**config.mk**
```make
export PLATFORM = ihp-sg13g2
export DESIGN_NAME = cpu_datapath
export DESIGN_NICKNAME = d
export VERILOG_FILES = /design/src/rtl/cpu_pkg.sv /design/src/rtl/cpu_alu.sv /design/src/rtl/cpu_decode.sv /design/src/rtl/cpu_regfile.sv /design/src/rtl/cpu_datapath.sv
export SDC_FILE = /design/constraint.sdc
export NUM_CORES = 1
export LEC_CHECK = 0
export ABC_AREA = 1
export BUFFER_PORTS_ARGS = -buffer_cell sg13g2_buf_2
export CORE_ASPECT_RATIO = 1.1
export CORE_MARGIN = 20
export CORE_UTILIZATION = 45
export DETAILED_ROUTE_END_ITERATION = 10
export HOLD_SLACK_MARGIN = 0.1
export PLACE_DENSITY = 0.7
export SLEW_MARGIN = 10
export SYNTH_ARGS = -nofsm -noshare
export SYNTH_HDL_FRONTEND = slang
export SYNTH_SLANG_ARGS = --single-unit
```
**constraint.sdc**
```tcl
create_clock -name clk -period 2.65 [get_ports clk]
set_clock_uncertainty 0.05 [all_clocks]
set_input_delay 0.265 -clock clk [delete_from_list [all_inputs] [get_ports clk]]
set_output_delay 0.265 -clock clk [all_outputs]
set_load 0.01 [all_outputs]
```
**src/rtl/cpu_pkg.sv**
```systemverilog
// cpu_pkg: shared definitions for the 16-bit CPU datapath.
//   - opcode constants (OPCODE_ADD .. OPCODE_JUMPZ)
//   - alu_op_t: {opcode, f} as a 5-bit operation code
//   - instruction field positions and CMP result bit positions
//   - small helpers: write-back opcode classification, imm8 sign extension
package cpu_pkg;

  localparam int unsigned DATA_W    = 16;
  localparam int unsigned NUM_REGS  = 8;
  localparam int unsigned REG_SEL_W = 3;

  typedef logic [4:0] alu_op_t;

  // Opcodes (instruction bits [15:12]); 6, 7, 14 and 15 are reserved.
  localparam logic [3:0] OPCODE_ADD   = 4'd0;
  localparam logic [3:0] OPCODE_SUB   = 4'd1;
  localparam logic [3:0] OPCODE_OR    = 4'd2;
  localparam logic [3:0] OPCODE_XOR   = 4'd3;
  localparam logic [3:0] OPCODE_AND   = 4'd4;
  localparam logic [3:0] OPCODE_NOT   = 4'd5;
  localparam logic [3:0] OPCODE_LOAD  = 4'd8;
  localparam logic [3:0] OPCODE_CMP   = 4'd9;
  localparam logic [3:0] OPCODE_SHL   = 4'd10;
  localparam logic [3:0] OPCODE_SHR   = 4'd11;
  localparam logic [3:0] OPCODE_JUMP  = 4'd12;
  localparam logic [3:0] OPCODE_JUMPZ = 4'd13;

  // Instruction field positions.
  localparam int unsigned INST_OP_HI  = 15;
  localparam int unsigned INST_OP_LO  = 12;
  localparam int unsigned INST_RD_HI  = 11;
  localparam int unsigned INST_RD_LO  = 9;
  localparam int unsigned INST_F_BIT  = 8;
  localparam int unsigned INST_RA_HI  = 7;
  localparam int unsigned INST_RA_LO  = 5;
  localparam int unsigned INST_RB_HI  = 4;
  localparam int unsigned INST_RB_LO  = 2;
  localparam int unsigned INST_IMM_HI = 7;
  localparam int unsigned INST_IMM_LO = 0;

  // CMP result bit positions; bits 10:0 are always zero.
  localparam int unsigned CMP_EQ_BIT = 15;
  localparam int unsigned CMP_GT_BIT = 14;
  localparam int unsigned CMP_LT_BIT = 13;
  localparam int unsigned CMP_AZ_BIT = 12;
  localparam int unsigned CMP_BZ_BIT = 11;

  // Only arithmetic/logic, LOAD, CMP and shifts write a destination register.
  function automatic logic is_writeback(input logic [3:0] opcode);
    logic we;
    case (opcode)
      OPCODE_ADD, OPCODE_SUB, OPCODE_OR, OPCODE_XOR, OPCODE_AND,
      OPCODE_NOT, OPCODE_LOAD, OPCODE_CMP, OPCODE_SHL, OPCODE_SHR: we = 1'b1;
      default:                                                      we = 1'b0;
    endcase
    return we;
  endfunction

  function automatic logic [15:0] sext8(input logic [7:0] v);
    return {{8{v[7]}}, v};
  endfunction

endpackage

```
**src/rtl/cpu_alu.sv**
```systemverilog
// cpu_alu: registered ALU (second pipeline edge).
// Ports:
//   clk_i, rst_i (sync, active-high), en_i (hold when low)
//   alu_op_i, data_a_i, data_b_i, data_imm_i, pc_i : operation and operands
//   reg_d_we_i, sel_d_i : write-back request and destination from decode
//   data_result_o, should_branch_o : registered result and branch flag
//   data_write_reg_o, wr_sel_o     : registered write-back request and destination
module cpu_alu import cpu_pkg::*; (
  input  logic        clk_i,
  input  logic        rst_i,
  input  logic        en_i,
  input  alu_op_t     alu_op_i,
  input  logic [15:0] data_a_i,
  input  logic [15:0] data_b_i,
  input  logic [15:0] data_imm_i,
  input  logic [15:0] pc_i,
  input  logic        reg_d_we_i,
  input  logic [2:0]  sel_d_i,
  output logic [15:0] data_result_o,
  output logic        should_branch_o,
  output logic        data_write_reg_o,
  output logic [2:0]  wr_sel_o
);

  logic [15:0] data_result_d, data_result_q;
  logic        should_branch_d, should_branch_q;
  logic        data_write_reg_q;
  logic [2:0]  wr_sel_q;
  logic [3:0]  opcode_s;
  logic        f_s;

  assign opcode_s = alu_op_i[4:1];
  assign f_s      = alu_op_i[0];

  // Operation select; reserved opcodes yield zero and no branch.
  always_comb begin
    data_result_d   = 16'h0000;
    should_branch_d = 1'b0;
    case (opcode_s)
      OPCODE_ADD: data_result_d = data_a_i + data_b_i;
      OPCODE_SUB: data_result_d = data_a_i - data_b_i;
      OPCODE_OR:  data_result_d = data_a_i | data_b_i;
      OPCODE_XOR: data_result_d = data_a_i ^ data_b_i;
      OPCODE_AND: data_result_d = data_a_i & data_b_i;
      OPCODE_NOT: data_result_d = ~data_a_i;
      OPCODE_LOAD: begin
        // data_imm_i already holds {8'h00, imm8}; f=0 moves it to the high byte.
        if (f_s) begin
          data_result_d = data_imm_i;
        end else begin
          data_result_d = {data_imm_i[7:0], 8'h00} | {8'h00, data_imm_i[15:8]};
        end
      end
      OPCODE_CMP: begin
        data_result_d[CMP_EQ_BIT] = (data_a_i == data_b_i);
        if (f_s) begin
          data_result_d[CMP_GT_BIT] = ($signed(data_a_i) > $signed(data_b_i));
          data_result_d[CMP_LT_BIT] = ($signed(data_a_i) < $signed(data_b_i));
        end else begin
          data_result_d[CMP_GT_BIT] = (data_a_i > data_b_i);
          data_result_d[CMP_LT_BIT] = (data_a_i < data_b_i);
        end
        data_result_d[CMP_AZ_BIT] = (data_a_i == 16'h0000);
        data_result_d[CMP_BZ_BIT] = (data_b_i == 16'h0000);
      end
      OPCODE_SHL: data_result_d = data_a_i << data_b_i[3:0];
      OPCODE_SHR: data_result_d = data_a_i >> data_b_i[3:0];
      OPCODE_JUMP: begin
        should_branch_d = 1'b1;
        if (f_s) begin
          data_result_d = pc_i + sext8(data_imm_i[7:0]);
        end else begin
          data_result_d = data_a_i;
        end
      end
      OPCODE_JUMPZ: begin
        should_branch_d = (data_a_i == 16'h0000);
        data_result_d   = data_b_i;
      end
      default: begin
        data_result_d   = 16'h0000;
        should_branch_d = 1'b0;
      end
    endcase
  end

  // ALU output register; the destination travels with the result so that
  // write-back stays paired with the instruction that produced it.
  always_ff @(posedge clk_i) begin
    if (rst_i) begin
      data_result_q    <= 16'h0000;
      should_branch_q  <= 1'b0;
      data_write_reg_q <= 1'b0;
      wr_sel_q         <= 3'd0;
    end else if (en_i) begin
      data_result_q    <= data_result_d;
      should_branch_q  <= should_branch_d;
      data_write_reg_q <= reg_d_we_i;
      wr_sel_q         <= sel_d_i;
    end else begin
      data_result_q    <= data_result_q;
      should_branch_q  <= should_branch_q;
      data_write_reg_q <= data_write_reg_q;
      wr_sel_q         <= wr_sel_q;
    end
  end

  assign data_result_o    = data_result_q;
  assign should_branch_o  = should_branch_q;
  assign data_write_reg_o = data_write_reg_q;
  assign wr_sel_o         = wr_sel_q;

endmodule

```
**src/rtl/cpu_decode.sv**
```systemverilog
// cpu_decode: registered instruction decoder (first pipeline edge).
// Ports:
//   clk_i, rst_i (sync, active-high), en_i (hold when low)
//   data_inst_i  : 16-bit instruction word
//   sel_d_o/sel_a_o/sel_b_o : destination / source A / source B selects
//   data_imm_o   : {8'h00, imm8}
//   alu_op_o     : {opcode, f}
//   reg_d_we_o   : instruction writes its destination register
module cpu_decode import cpu_pkg::*; (
  input  logic        clk_i,
  input  logic        rst_i,
  input  logic        en_i,
  input  logic [15:0] data_inst_i,
  output logic [2:0]  sel_d_o,
  output logic [2:0]  sel_a_o,
  output logic [2:0]  sel_b_o,
  output logic [15:0] data_imm_o,
  output alu_op_t     alu_op_o,
  output logic        reg_d_we_o
);

  logic [2:0]  sel_d_q, sel_a_q, sel_b_q;
  logic [15:0] data_imm_q;
  alu_op_t     alu_op_q;
  logic        reg_d_we_q;

  // Bits [1:0] of the instruction carry no meaning.
  logic unused_inst_bits_s;
  assign unused_inst_bits_s = ^data_inst_i[1:0];

  // Decode register: split the instruction word into its fields.
  always_ff @(posedge clk_i) begin
    if (rst_i) begin
      sel_d_q    <= 3'd0;
      sel_a_q    <= 3'd0;
      sel_b_q    <= 3'd0;
      data_imm_q <= 16'h0000;
      alu_op_q   <= 5'd0;
      reg_d_we_q <= 1'b0;
    end else if (en_i) begin
      sel_d_q    <= data_inst_i[INST_RD_HI:INST_RD_LO];
      sel_a_q    <= data_inst_i[INST_RA_HI:INST_RA_LO];
      sel_b_q    <= data_inst_i[INST_RB_HI:INST_RB_LO];
      data_imm_q <= {8'h00, data_inst_i[INST_IMM_HI:INST_IMM_LO]};
      alu_op_q   <= {data_inst_i[INST_OP_HI:INST_OP_LO], data_inst_i[INST_F_BIT]};
      reg_d_we_q <= is_writeback(data_inst_i[INST_OP_HI:INST_OP_LO]);
    end else begin
      sel_d_q    <= sel_d_q;
      sel_a_q    <= sel_a_q;
      sel_b_q    <= sel_b_q;
      data_imm_q <= data_imm_q;
      alu_op_q   <= alu_op_q;
      reg_d_we_q <= reg_d_we_q;
    end
  end

  assign sel_d_o    = sel_d_q;
  assign sel_a_o    = sel_a_q;
  assign sel_b_o    = sel_b_q;
  assign data_imm_o = data_imm_q;
  assign alu_op_o   = alu_op_q;
  assign reg_d_we_o = reg_d_we_q;

endmodule

```
**src/rtl/cpu_regfile.sv**
```systemverilog
// cpu_regfile: 8 x 16-bit register file, two combinational read ports and
// one synchronous write port. r0 is an ordinary register.
// Ports:
//   clk_i, rst_i (sync, active-high; clears all registers)
//   we_i, sel_d_i, data_d_i : write port (already qualified by stage enable)
//   sel_a_i/data_a_o, sel_b_i/data_b_o : read ports (old value on same-cycle write)
//   dbg_regs_o : all register contents, only with CPU_DBG_REGS_EN defined
module cpu_regfile import cpu_pkg::*; (
  input  logic             clk_i,
  input  logic             rst_i,
  input  logic             we_i,
  input  logic [2:0]       sel_d_i,
  input  logic [15:0]      data_d_i,
  input  logic [2:0]       sel_a_i,
  input  logic [2:0]       sel_b_i,
  output logic [15:0]      data_a_o,
  output logic [15:0]      data_b_o
`ifdef CPU_DBG_REGS_EN
  ,
  output logic [7:0][15:0] dbg_regs_o
`endif
);

  logic [15:0] regs_q [NUM_REGS];

  // Register storage: clear on reset, single write port otherwise.
  always_ff @(posedge clk_i) begin
    if (rst_i) begin
      for (int i = 0; i < NUM_REGS; i++) begin
        regs_q[i] <= 16'h0000;
      end
    end else if (we_i) begin
      regs_q[sel_d_i] <= data_d_i;
    end else begin
      regs_q[sel_d_i] <= regs_q[sel_d_i];
    end
  end

  // Reads see the registered contents, so a write in the same cycle is not visible yet.
  assign data_a_o = regs_q[sel_a_i];
  assign data_b_o = regs_q[sel_b_i];

`ifdef CPU_DBG_REGS_EN
  // Debug mirror of every register.
  always_comb begin
    dbg_regs_o = '0;
    for (int i = 0; i < NUM_REGS; i++) begin
      dbg_regs_o[i] = regs_q[i];
    end
  end
`endif

endmodule

```
**src/rtl/cpu_datapath.sv**
```systemverilog
// cpu_datapath: 16-bit single-issue datapath (decode -> regfile read -> ALU,
// with internal write-back of ALU results).
// Ports:
//   clk, rst (sync, active-high), en (stage enable: hold + no write-back when low)
//   data_inst     : instruction word (held two cycles per instruction)
//   pc            : address of the current instruction (PC-relative jumps)
//   data_result   : registered ALU result / branch target
//   should_branch : registered branch-taken flag
//   dbg_reg0..7   : live register contents, present only when the
//                   CPU_DBG_REGS_EN macro is defined
module cpu_datapath import cpu_pkg::*; (
  input  logic        clk,
  input  logic        rst,
  input  logic        en,
  input  logic [15:0] data_inst,
  input  logic [15:0] pc,
  output logic [15:0] data_result,
  output logic        should_branch
`ifdef CPU_DBG_REGS_EN
  ,
  output logic [15:0] dbg_reg0,
  output logic [15:0] dbg_reg1,
  output logic [15:0] dbg_reg2,
  output logic [15:0] dbg_reg3,
  output logic [15:0] dbg_reg4,
  output logic [15:0] dbg_reg5,
  output logic [15:0] dbg_reg6,
  output logic [15:0] dbg_reg7
`endif
);

  logic [2:0]  sel_d_s, sel_a_s, sel_b_s, wr_sel_s;
  logic [15:0] data_imm_s, data_a_s, data_b_s, data_result_s;
  alu_op_t     alu_op_s;
  logic        reg_d_we_s, data_write_reg_s, should_branch_s, rf_we_s;

  cpu_decode u_decode (
    .clk_i       (clk),
    .rst_i       (rst),
    .en_i        (en),
    .data_inst_i (data_inst),
    .sel_d_o     (sel_d_s),
    .sel_a_o     (sel_a_s),
    .sel_b_o     (sel_b_s),
    .data_imm_o  (data_imm_s),
    .alu_op_o    (alu_op_s),
    .reg_d_we_o  (reg_d_we_s)
  );

  cpu_alu u_alu (
    .clk_i            (clk),
    .rst_i            (rst),
    .en_i             (en),
    .alu_op_i         (alu_op_s),
    .data_a_i         (data_a_s),
    .data_b_i         (data_b_s),
    .data_imm_i       (data_imm_s),
    .pc_i             (pc),
    .reg_d_we_i       (reg_d_we_s),
    .sel_d_i          (sel_d_s),
    .data_result_o    (data_result_s),
    .should_branch_o  (should_branch_s),
    .data_write_reg_o (data_write_reg_s),
    .wr_sel_o         (wr_sel_s)
  );

  // Write-back only while the stage is enabled.
  assign rf_we_s = data_write_reg_s & en;

`ifdef CPU_DBG_REGS_EN
  logic [7:0][15:0] dbg_regs_s;
`endif

  cpu_regfile u_regfile (
    .clk_i      (clk),
    .rst_i      (rst),
    .we_i       (rf_we_s),
    .sel_d_i    (wr_sel_s),
    .data_d_i   (data_result_s),
    .sel_a_i    (sel_a_s),
    .sel_b_i    (sel_b_s),
    .data_a_o   (data_a_s),
    .data_b_o   (data_b_s)
`ifdef CPU_DBG_REGS_EN
    ,
    .dbg_regs_o (dbg_regs_s)
`endif
  );

  assign data_result   = data_result_s;
  assign should_branch = should_branch_s;

`ifdef CPU_DBG_REGS_EN
  assign dbg_reg0 = dbg_regs_s[0];
  assign dbg_reg1 = dbg_regs_s[1];
  assign dbg_reg2 = dbg_regs_s[2];
  assign dbg_reg3 = dbg_regs_s[3];
  assign dbg_reg4 = dbg_regs_s[4];
  assign dbg_reg5 = dbg_regs_s[5];
  assign dbg_reg6 = dbg_regs_s[6];
  assign dbg_reg7 = dbg_regs_s[7];
`endif

endmodule

```
==> out/metrics.cfg, run 1 <==
[status]
status=finished, violations left
violations=max-fanout violations

[pwr]
finalPower_w=0.007818
p_leak_nw=1685
p_per_area_nw_per_um2=272.6
vdd_drop_max_uv=7750

[route]
vias=15120
wl_per_cell_um=26.77
drtPass1Iterations=5
antenna_left=0
drt_wl_total_um=64860
vias_per_cell=6.239
initialDrtViolationCount=1223
drc=0

[clocking]
htreeDepth=5
clkSinkCount=172
cts.path.max_buffers=3
clk_pin_slew_ns=0.03
numCtsBuffers=49
clock_latency_ns=0.38
cts-root-buf=buf_8
cts_tree=done

[global_routing]
grt_max_degree=17
grt_first_pass_wirelength_um=96420
grt_usage_pct=11.15
grt-ovfl-total=0
grt_pass1_vias=14070
antenna_found_initial=0

[setup_path]
cp_top_family=simple AND/OR/NAND/NOR gates
arrival_ns=2.75
critPathKind=reg2reg
slowest_delay_ns=0.26
cp_num_buf_inv=6
endpoint_kind=register
crit_fanout=7
cp-start-kind=register
critPathSlowestCell=dfrbpq_2
cp.required_ns=2.85
path_common_cell=nand3_1

[sta]
slew_violations=0
worst_slew_pin_slew_ns=0.7282
setup_violations=0
finalCritPeriodShare_pct=95.91
postLayoutSetupSlackWorst_ns=0.1084
holdWs_ns=0.1308
rsz0062_at_grt=yes
hold_viol=0
fin_setup_tns_ns=0
final.min_clock_period_ns=2.542
relSlewSlack_pct=70.96
drv_fanout=1
timing.fmax_mhz=393.5

[logic_synthesis]
netlist_area_um2=24550
avgSynthCellArea_um2=12.36
synth_top_cell_area_share_pct=34.32
yosys.cell_types.count=38
synth_ff_type=dfrbpq_1
synth_top_cell_by_area=dfrbpq_1
yosys_warnings=1
seq_area_frac_synth_pct=34.32
yosysMostFrequentCell=nand2_1
synthTopCellsByArea=dfrbpq_1, nand2_1, o21ai_1
syn_inst=1987
ys_ff_latch=172
synth_commonest_cells=nand2_1, o21ai_1, a21oi_1, inv_1, dfrbpq_1

[flow_run]
max-cap-violations=0

[cells_and_area]
seq_area_um2=8433
nNetsFinal=2448
syn2layout_area_growth_pct=16.79
multiInputGateArea_um2=13030
num-fill-cells=3269
n_antenna_cell=0
drive_gt1_share_pct=11.68

[floorplan]
start_util_pct=45.67
ios=52
core_area_um2=53760
placementRows=64
tap_cells=0
dieArea_um2=74870
chipWidth_um=262.7
die_h_um=285.0

[placed_design]
gp_congestion=0.5612
port-buffer-count=51
hpwlAfterDp_um=53060
place_ws_ns=-0.00006484

[min_path]
min_path_type=in2reg

==> power by group <==
group / switching [W] / internal [W]
sequential: 0.0000390 / 0.00359
clock: 0.000894 / 0.00181
combinational: 0.000988 / 0.000503
==> final cells by class <==
cell class | count | area share (%)
multi-input combinational | 1447 | 45.45
sequential | 172 | 29.41
timing repair buffer | 350 | 10.74
clock buffer | 49 | 5.246
inverter | 221 | 4.568
tie | 172 | 4.353
clock inverter | 12 | 0.2278
==> path summary, 6_finish.rpt <==
path              slack [ns]                    start                       to  depth (start not counted)
setup / recovery        0.11                 register  u_alu.data_result_o[12]                         27
hold / removal          0.13             data_inst[7]      u_decode.sel_a_o[2]                          3
setup reg to reg        0.11                 register  u_alu.data_result_o[12]                         27
hold reg to reg         0.23  u_regfile.regs_q[6][10]  u_regfile.regs_q[6][10]                          2
==> cells by family after synthesis <==
family / synth area share, %
AOI/OAI and AO/OA: 23.60
DFF: 34.32
and+or+nand+nor: 27.64
xor gates and xnor gates: 1.478
buffers and inverters: 12.71
other: 0.02956
muxes: 0.2217
==> worst register-to-register path, delay by kind of cell, from the launching register on <==
family | cells | stage delay [ns]
buffers and inverters | 6 | 0.57
AOI/OAI and AO/OA | 2 | 0.12
and+or+nand+nor | 19 | 1.41
DFF | 1 | 0.26
==> per-stage QoR <==
step	util, %	area (um2)	std cells
CTS	52.85	28410	2405
global placement	49.41	26560	2327
global route	53.33	28670	2423
finish	53.33	28670	2423
floorplan	-	25790	2158
detailed placement	49.41	26560	2327
==> repair_timing <==
item,in CTS,in global routing
setup buffers,0,19
pin swaps,0,14
setup endpoints to repair,2,12
hold endpoints to repair,21,0
hold buffers,17,0
gates resized for setup,1,35
==> state kept, by name (all words and copies together) (netlist names), named ones only <==
signal,flops
u_regfile.regs_q,128
u_alu.data_result_o,16
u_decode.alu_op_o,5
u_alu.wr_sel_o,3
u_decode.data_imm_o,3
u_decode.sel_a_o,3
u_decode.sel_d_o,3
u_decode.sel_b_o,2
u_alu.data_write_reg_o,1
u_alu.should_branch_o,1
u_decode.reg_d_we_o,1
==> placed cells by master (no fill, tap or decap), types with 6 or more instances in the layout <==
cell	Yosys	layout
dlygate4sd3_1	0	17
buf_2	10	82
nor2_1	84	82
inv_1	195	206
xor2_1	7	7
a221oi_1	30	30
nand3b_1	8	8
nand2_2	72	78
buf_1	91	232
inv_4	7	7
o21ai_1	322	322
nor3_1	19	19
a21o_1	30	30
tiehi	1	172
nor4_1	6	6
nand2_1	413	407
buf_8	28	44
buf_4	12	8
nor2_2	15	17
inv_2	16	17
a21oi_1	202	201
nand2b_1	18	18
dfrbpq_1	172	168
and2_1	6	6
nand3_1	131	131
nand4_1	21	21
buf_16	5	16
a22oi_1	18	18
xnor2_1	18	18
nor2b_1	11	11
==> per-layer routing <==
metal   vias up  wire (um)  global-route usage (%)  part of all wire (%)
Metal5        -        285                 0.06901                  0.44
Metal4       30       6986                   1.622                    11
Metal2     6791      30190                   27.21                    47
Metal3      866      27390                   16.98                    42
Metal1     7429          -                       -                     -
No activity file was read; power rests on OpenSTA's default activity.
==> run 2: changes to the inputs <==
- ABC_AREA: 1 -> 0
- CORE_MARGIN: 20 -> default
==> run 2 against run 1 <==
Compared with the run above: the flow still finishes with violations (max-fanout violations); register-to-register slack worse by 0.03 ns; maximum frequency down 1.1%; final cell count shrank 9.5%; utilization decreased by 0.28 points; die area grew 0.21%; synthesized cell count fell by 7.6%; sequential share of layout area is 0.93 points lower; cell area is 3.2% higher; global-route usage rose by 0.086 points; critical path depth down 11; critical path type unchanged; largest cell class unchanged.
==> out/metrics.cfg, run 2 <==
[status]
status=finished, violations left
violations=max-fanout violations

[cells_and_area]
final_common_cell=nand2_1
n_antenna_cell=0
num-fill-cells=3226
layout_common_cells=nand2_1, o21ai_1, buf_1, tiehi, dfrbpq_1
fin_cells=2192
largest_reg_flops=128
drive_gt1_share_pct=8.622
largest_register=u_regfile.regs_q
seq_area_um2=8430
multiInputGateArea_um2=15020
nNetsFinal=2217
syn2layout_area_growth_pct=15.26

[pwr]
comb_power_share_pct=8.6
vdd_drop_max_uv=4860
clockPowerShare_pct=39.2
internal-power_w=0.005630
power_switching_w=0.001244
p_leak_nw=1776
p_per_area_nw_per_um2=232.3
switching_share_pct=18.10
pwr-share-seq_pct=52.2

[sta]
setup_violations=0
timing.fmax_mhz=389.2
worst_slew_pin_slew_ns=0.7487
hold_viol=0
drv_fanout=1
finalCritPeriodShare_pct=96.95
relSlewSlack_pct=70.14
fin_setup_tns_ns=0
slew_violations=0
final.min_clock_period_ns=2.569
rsz0062_at_grt=yes

[logic_synthesis]
avgSynthCellArea_um2=13.99
yosys.cell_types.count=39
yosysMostFrequentCell=nand2_1
seq_area_frac_synth_pct=32.82
ys_ff_latch=172
synthTopCellsByArea=dfrbpq_1, nand2_1, mux4_1
yosys_warnings=1
syn_inst=1836
netlist_area_um2=25680
synth_top_cell_by_area=dfrbpq_1
synth_commonest_cells=nand2_1, o21ai_1, buf_1, dfrbpq_1, nor2_1
synth_ff_type=dfrbpq_1
synth_top_cell_area_share_pct=32.82

[route]
drtPass1Iterations=5
initialDrtViolationCount=1592
vias_per_cell=6.667
drc=0
wl_metal3_um=26730
dr_wl_metal4_um=6988
wl_metal2_um=30770
antenna_left=0
vias=14610
drt_wl_total_um=64680
wl_per_cell_um=29.51

[placed_design]
hpwlAfterDp_um=51550
gp_congestion=0.5970
placed_cells=2101
port-buffer-count=51

[setup_path]
rr_endpoint=u_alu.data_result_o[15]
cp-start-kind=register
endpoint_kind=register
arrival_ns=2.79
crit_fanout=6
critPathKind=reg2reg
regToRegSetupSlack_ns=0.08
cp.required_ns=2.87
worstRegToRegCells=16

[floorplan]
core_area_um2=55780
start_util_pct=46.03
ios=52
tap_cells=0
chipWidth_um=262.8
die_h_um=285.5
placementRows=65
dieArea_um2=75030

[min_path]
min_path_type=in2reg
hold_start=data_inst[2]
holdPathStages=3

[flow_run]
max-cap-violations=0

[clocking]
numCtsBuffers=49
cts.path.max_buffers=3
htreeDepth=5
clkSinkCount=172
cts-root-buf=buf_8
cts_tree=done
clock_latency_ns=0.38
clk_pin_slew_ns=0.03

[global_routing]
antenna_found_initial=0
grt_first_pass_wirelength_um=98130
grt_usage_pct=11.24
grt-ovfl-total=0
grt_max_degree=17
grt_pass1_vias=13910

## run 2: cell types whose count changed after synthesis, moves of 61 or more
cell     before  now
inv_1       195   29
buf_1        91  183
nand2_2      72    0
o21ai_1     322  261
mux4_1        0   64
a21oi_1     202  112
nor2_1       84  155
nand3_1     131   32
## run 2: cell families after synthesis
group | after synthesis | synth area share [%]
simple gates | 757 | 23.64
compound gates | 462 | 17.69
buf+inv | 264 | 8.897
flops | 172 | 32.82
mux | 125 | 13.82
xor+xnor | 55 | 3.109
other cells | 1 | 0.02827
## run 2: repair_timing
item                                    in CTS  in global routing
pin swaps                                    1                 22
setup buffers                                0                 16
endpoints found under the setup margin       1                 13
hold endpoints to repair                    19                  0
resized for setup                            5                 46
hold buffers                                14                  0
## run 2: worst max-delay path by stage
stage                              endpoint  cells past startpoint  startpoint
finish              u_alu.data_result_o[15]                     16    register
global route        u_alu.data_result_o[15]                     17    register
CTS                 u_alu.data_result_o[15]                     16    register
detailed placement  u_alu.data_result_o[15]                     15    register
global placement    u_alu.data_result_o[12]                     15       pc[1]
floorplan           u_alu.data_result_o[14]                     17    register
## run 2: area by class of cell
class / count / share of cell area (%)
multi-input combinational: 1399 / 50.74
inverter: 30 / 0.5640
sequential: 172 / 28.48
clock inverter: 12 / 0.2207
timing repair buffer: 358 / 10.69
clock buffer: 49 / 5.082
tie: 172 / 4.218
## run 2: power by group through the flow
| stage | combinational [W] | sequential (W) | clock, W |
|---|---|---|---|
| final | 0.000591 | 0.00359 | 0.00270 |
| after global routing | 0.000636 | 0.00359 | 0.00283 |
| after CTS | 0.000570 | 0.00358 | 0.00271 |
| after detailed placement | 0.000554 | 0.00362 | 0 |
| after global placement | 0.000551 | 0.00361 | 0 |
| after floorplan | 0.000429 | 0.00360 | 0 |
## run 2: critical path, stage by stage (launching register included)
cell and delay [ns]:
dfrbpq_2 0.22, buf_8 0.11, mux4_1 0.20, mux2_2 0.14, buf_2 0.11, nor2_1 0.05, or3_1 0.15, a221oi_1 0.15
buf_2 0.15, o21ai_1 0.08, a21o_2 0.18, and4_1 0.10, nor4_2 0.22, nand3_1 0.14, mux2_1 0.14, a221oi_1 0.15
or3_1 0.13
## run 2: per-layer routing
layer / GRT usage, % / up-vias / share of wire, %
Metal1: - / 7051 / -
Metal2: 28.01 / 6680 / 48
Metal3: 16.71 / 847 / 41
Metal4: 1.531 / 35 / 11
Metal5: 0.02305 / - / 0.30
## run 2: per-stage QoR
step / hold slack [ns] / total power (W) / worst slack (ns) / util, % / instance area [um2]
after floorplan: 0.2291 / 0.004027 / 0.2855 / - / 26920
after global placement: 0.2409 / 0.004165 / 0.01355 / 49.25 / 27470
after detailed placement: 0.2422 / 0.004170 / -0.04606 / 49.25 / 27470
after CTS: 0.1181 / 0.006864 / 0.007052 / 52.50 / 29290
after global routing: 0.1298 / 0.007054 / -0.06522 / 53.05 / 29590
final: 0.1262 / 0.006876 / 0.08090 / 53.05 / 29590
==> run 3: changes to the inputs <==
- SETUP_SLACK_MARGIN: default -> 0.4
==> run 3 against run 2 <==
Compared with the run above: sequential power is essentially flat; worst setup slack gained 0.078 ns; maximum frequency grew 3.1%; flip-flop and latch count is the same; utilization grew 1.9 points; the flow still finishes with violations (max-fanout violations); non-clock buffer count grew 68.
==> out/metrics.cfg, run 3 (same netlist as run 2, synthesis figures left out) <==
[floorplan]
ios=52
start_util_pct=46.03
chipWidth_um=262.8
placementRows=65
dieArea_um2=75030
die_h_um=285.5
tap_cells=0
core_area_um2=55780

[global_routing]
grt_use_metal3_pct=16.79
grt-ovfl-total=0
grt_first_pass_wirelength_um=100300
grt_pass1_vias=14170
antenna_found_initial=0
use_metal4_pct=2.038
busiest_layer=Metal2
grtUsagemetal2_pct=28.50
grt_usage_pct=11.49
grt_max_degree=17

[route]
wl_metal3_um=27140
initialDrtViolationCount=1355
wl_per_cell_um=29.49
wl_metal2_um=31980
drtPass1Iterations=5
antenna_left=0
vias_per_cell=6.617
drt_wl_total_um=66680
dr_wl_metal4_um=7339
drc=0
vias=14960

[cells_and_area]
fin_cells=2261
final_common_cell=nand2_1
stdcell_area_um2=30670
drive_gt1_share_pct=11.54
num-fill-cells=3106
syn2layout_area_growth_pct=19.42
nNetsFinal=2285
largest_register=u_regfile.regs_q
layout_common_cells=nand2_1, buf_1, o21ai_1, tiehi, dfrbpq_1
largest_reg_flops=128
n_antenna_cell=0

[min_path]
min_path_type=in2reg
holdPathStages=3
hold_start=data_inst[5]
hold_end=u_decode.sel_a_o[0]

[placed_design]
hpwlAfterDp_um=52130
placed_cells=2101
port-buffer-count=51
dpl_cell_area_um2=27480
gp_congestion=0.6379

[clocking]
clock_latency_ns=0.38
clk_pin_slew_ns=0.03
htreeDepth=5
numCtsBuffers=49
cts-root-buf=buf_8
cts.path.max_buffers=3
cts_tree=done
clkSinkCount=172

[pwr]
vdd_drop_max_uv=4162
p_leak_nw=1746
p_per_area_nw_per_um2=224.8
finalPower_w=0.006895

[status]
status=finished, violations left
violations=max-fanout violations

[sta]
relSlewSlack_pct=81.48
finalCritPeriodShare_pct=94.00
worst_slew_pin_slew_ns=0.4643
rsz0062_at_grt=yes
fin_setup_tns_ns=0
final.min_clock_period_ns=2.491
holdWs_ns=0.1379
drv_fanout=1
hold_viol=0
setup_violations=0
slew_violations=0
timing.fmax_mhz=401.5

[setup_path]
rr_endpoint=u_alu.data_result_o[14]
slowest_delay_ns=0.23
worstRegToRegCells=19
crit_fanout=5
crit_chain=buf_1 > buf_8 > mux4_1 > mux2_2 > buf_2 > nor2_2 > and3_1 > or3_1 > buf_1 > nor4_2 > nor4_2 > buf_2 > a21oi_2 > nor3_2 > o21ai_1 > buf_2 > xnor2_1 > a221oi_1 > a21oi_1
endpoint_kind=register
cp.required_ns=2.86
path_common_cell=buf_2
cp-start-kind=register
critPathKind=reg2reg
critPathSlowestCell=mux4_1
arrival_ns=2.70
regToRegSetupSlack_ns=0.16

[flow_run]
max-cap-violations=0

run 3: cell count changes in the layout (fill, tap and decap cells not counted), moves of 9 or more:
cell     delta
a21oi_1    -15
a21oi_2    +15
buf_1      +47
buf_2       +9
nor2_1     -14
nor2_2     +14
run 3: routing by layer:
metal   share of wire [%]  vias up
Metal4                 11       37
Metal5               0.33        -
Metal2                 48     6823
Metal1                  -     7197
Metal3                 41      904
run 3: area by class of cell:
cell class                 instances  area, um2  area share [%]
sequential                       172       8435           27.51
inverter                          30      170.6          0.5562
clock buffer                      50       1511           4.929
clock inverter                    12      65.32          0.2130
multi-input combinational       1399      15230           49.65
timing repair buffer             426       4008           13.07
tie                              172       1248           4.071
run 3: worst max path at each step:
stage | end | slack (ns)
final | u_alu.data_result_o[14] | 0.16
after global routing | u_alu.data_result_o[14] | 0.02
after CTS | u_alu.data_result_o[15] | 0.26
after detailed placement | u_alu.data_result_o[15] | -0.009
after global placement | u_alu.data_result_o[7] | -0.003
after floorplan | u_alu.data_result_o[14] | 0.36
run 3: report_power, final:
group          switching, W  internal (W)
Combinational      0.000326      0.000284
Clock              0.000882       0.00181
Sequential        0.0000332       0.00356
Total               0.00124       0.00565
run 3: what timing repair did:
item | 4_1_cts | 5_1_grt
hold endpoints to repair | 18 | 0
pin swaps | 36 | 44
gates resized for setup | 84 | 70
setup buffers | 47 | 37
hold buffers | 14 | 0
cloned | 0 | 0
setup endpoints to repair | 17 | 17
run 3: worst max-delay path, delay by kind of cell (launching register included):
kind / cells / cell delay [ns]
and+or+nand+nor: 6 / 0.59
xor gates and xnor gates: 1 / 0.09
muxes: 2 / 0.40
AOI/OAI and AO/OA: 4 / 0.37
DFF: 1 / 0.22
buffers and inverters: 6 / 0.64
run 3: stage by stage:
step / worst slack [ns] / utilization [%]
final: 0.1591 / 54.97
after floorplan: 0.3565 / -
after global placement: -0.002833 / 49.25
after CTS: 0.2576 / 53.73
after detailed placement: -0.008624 / 49.25
after global routing: 0.02405 / 54.97
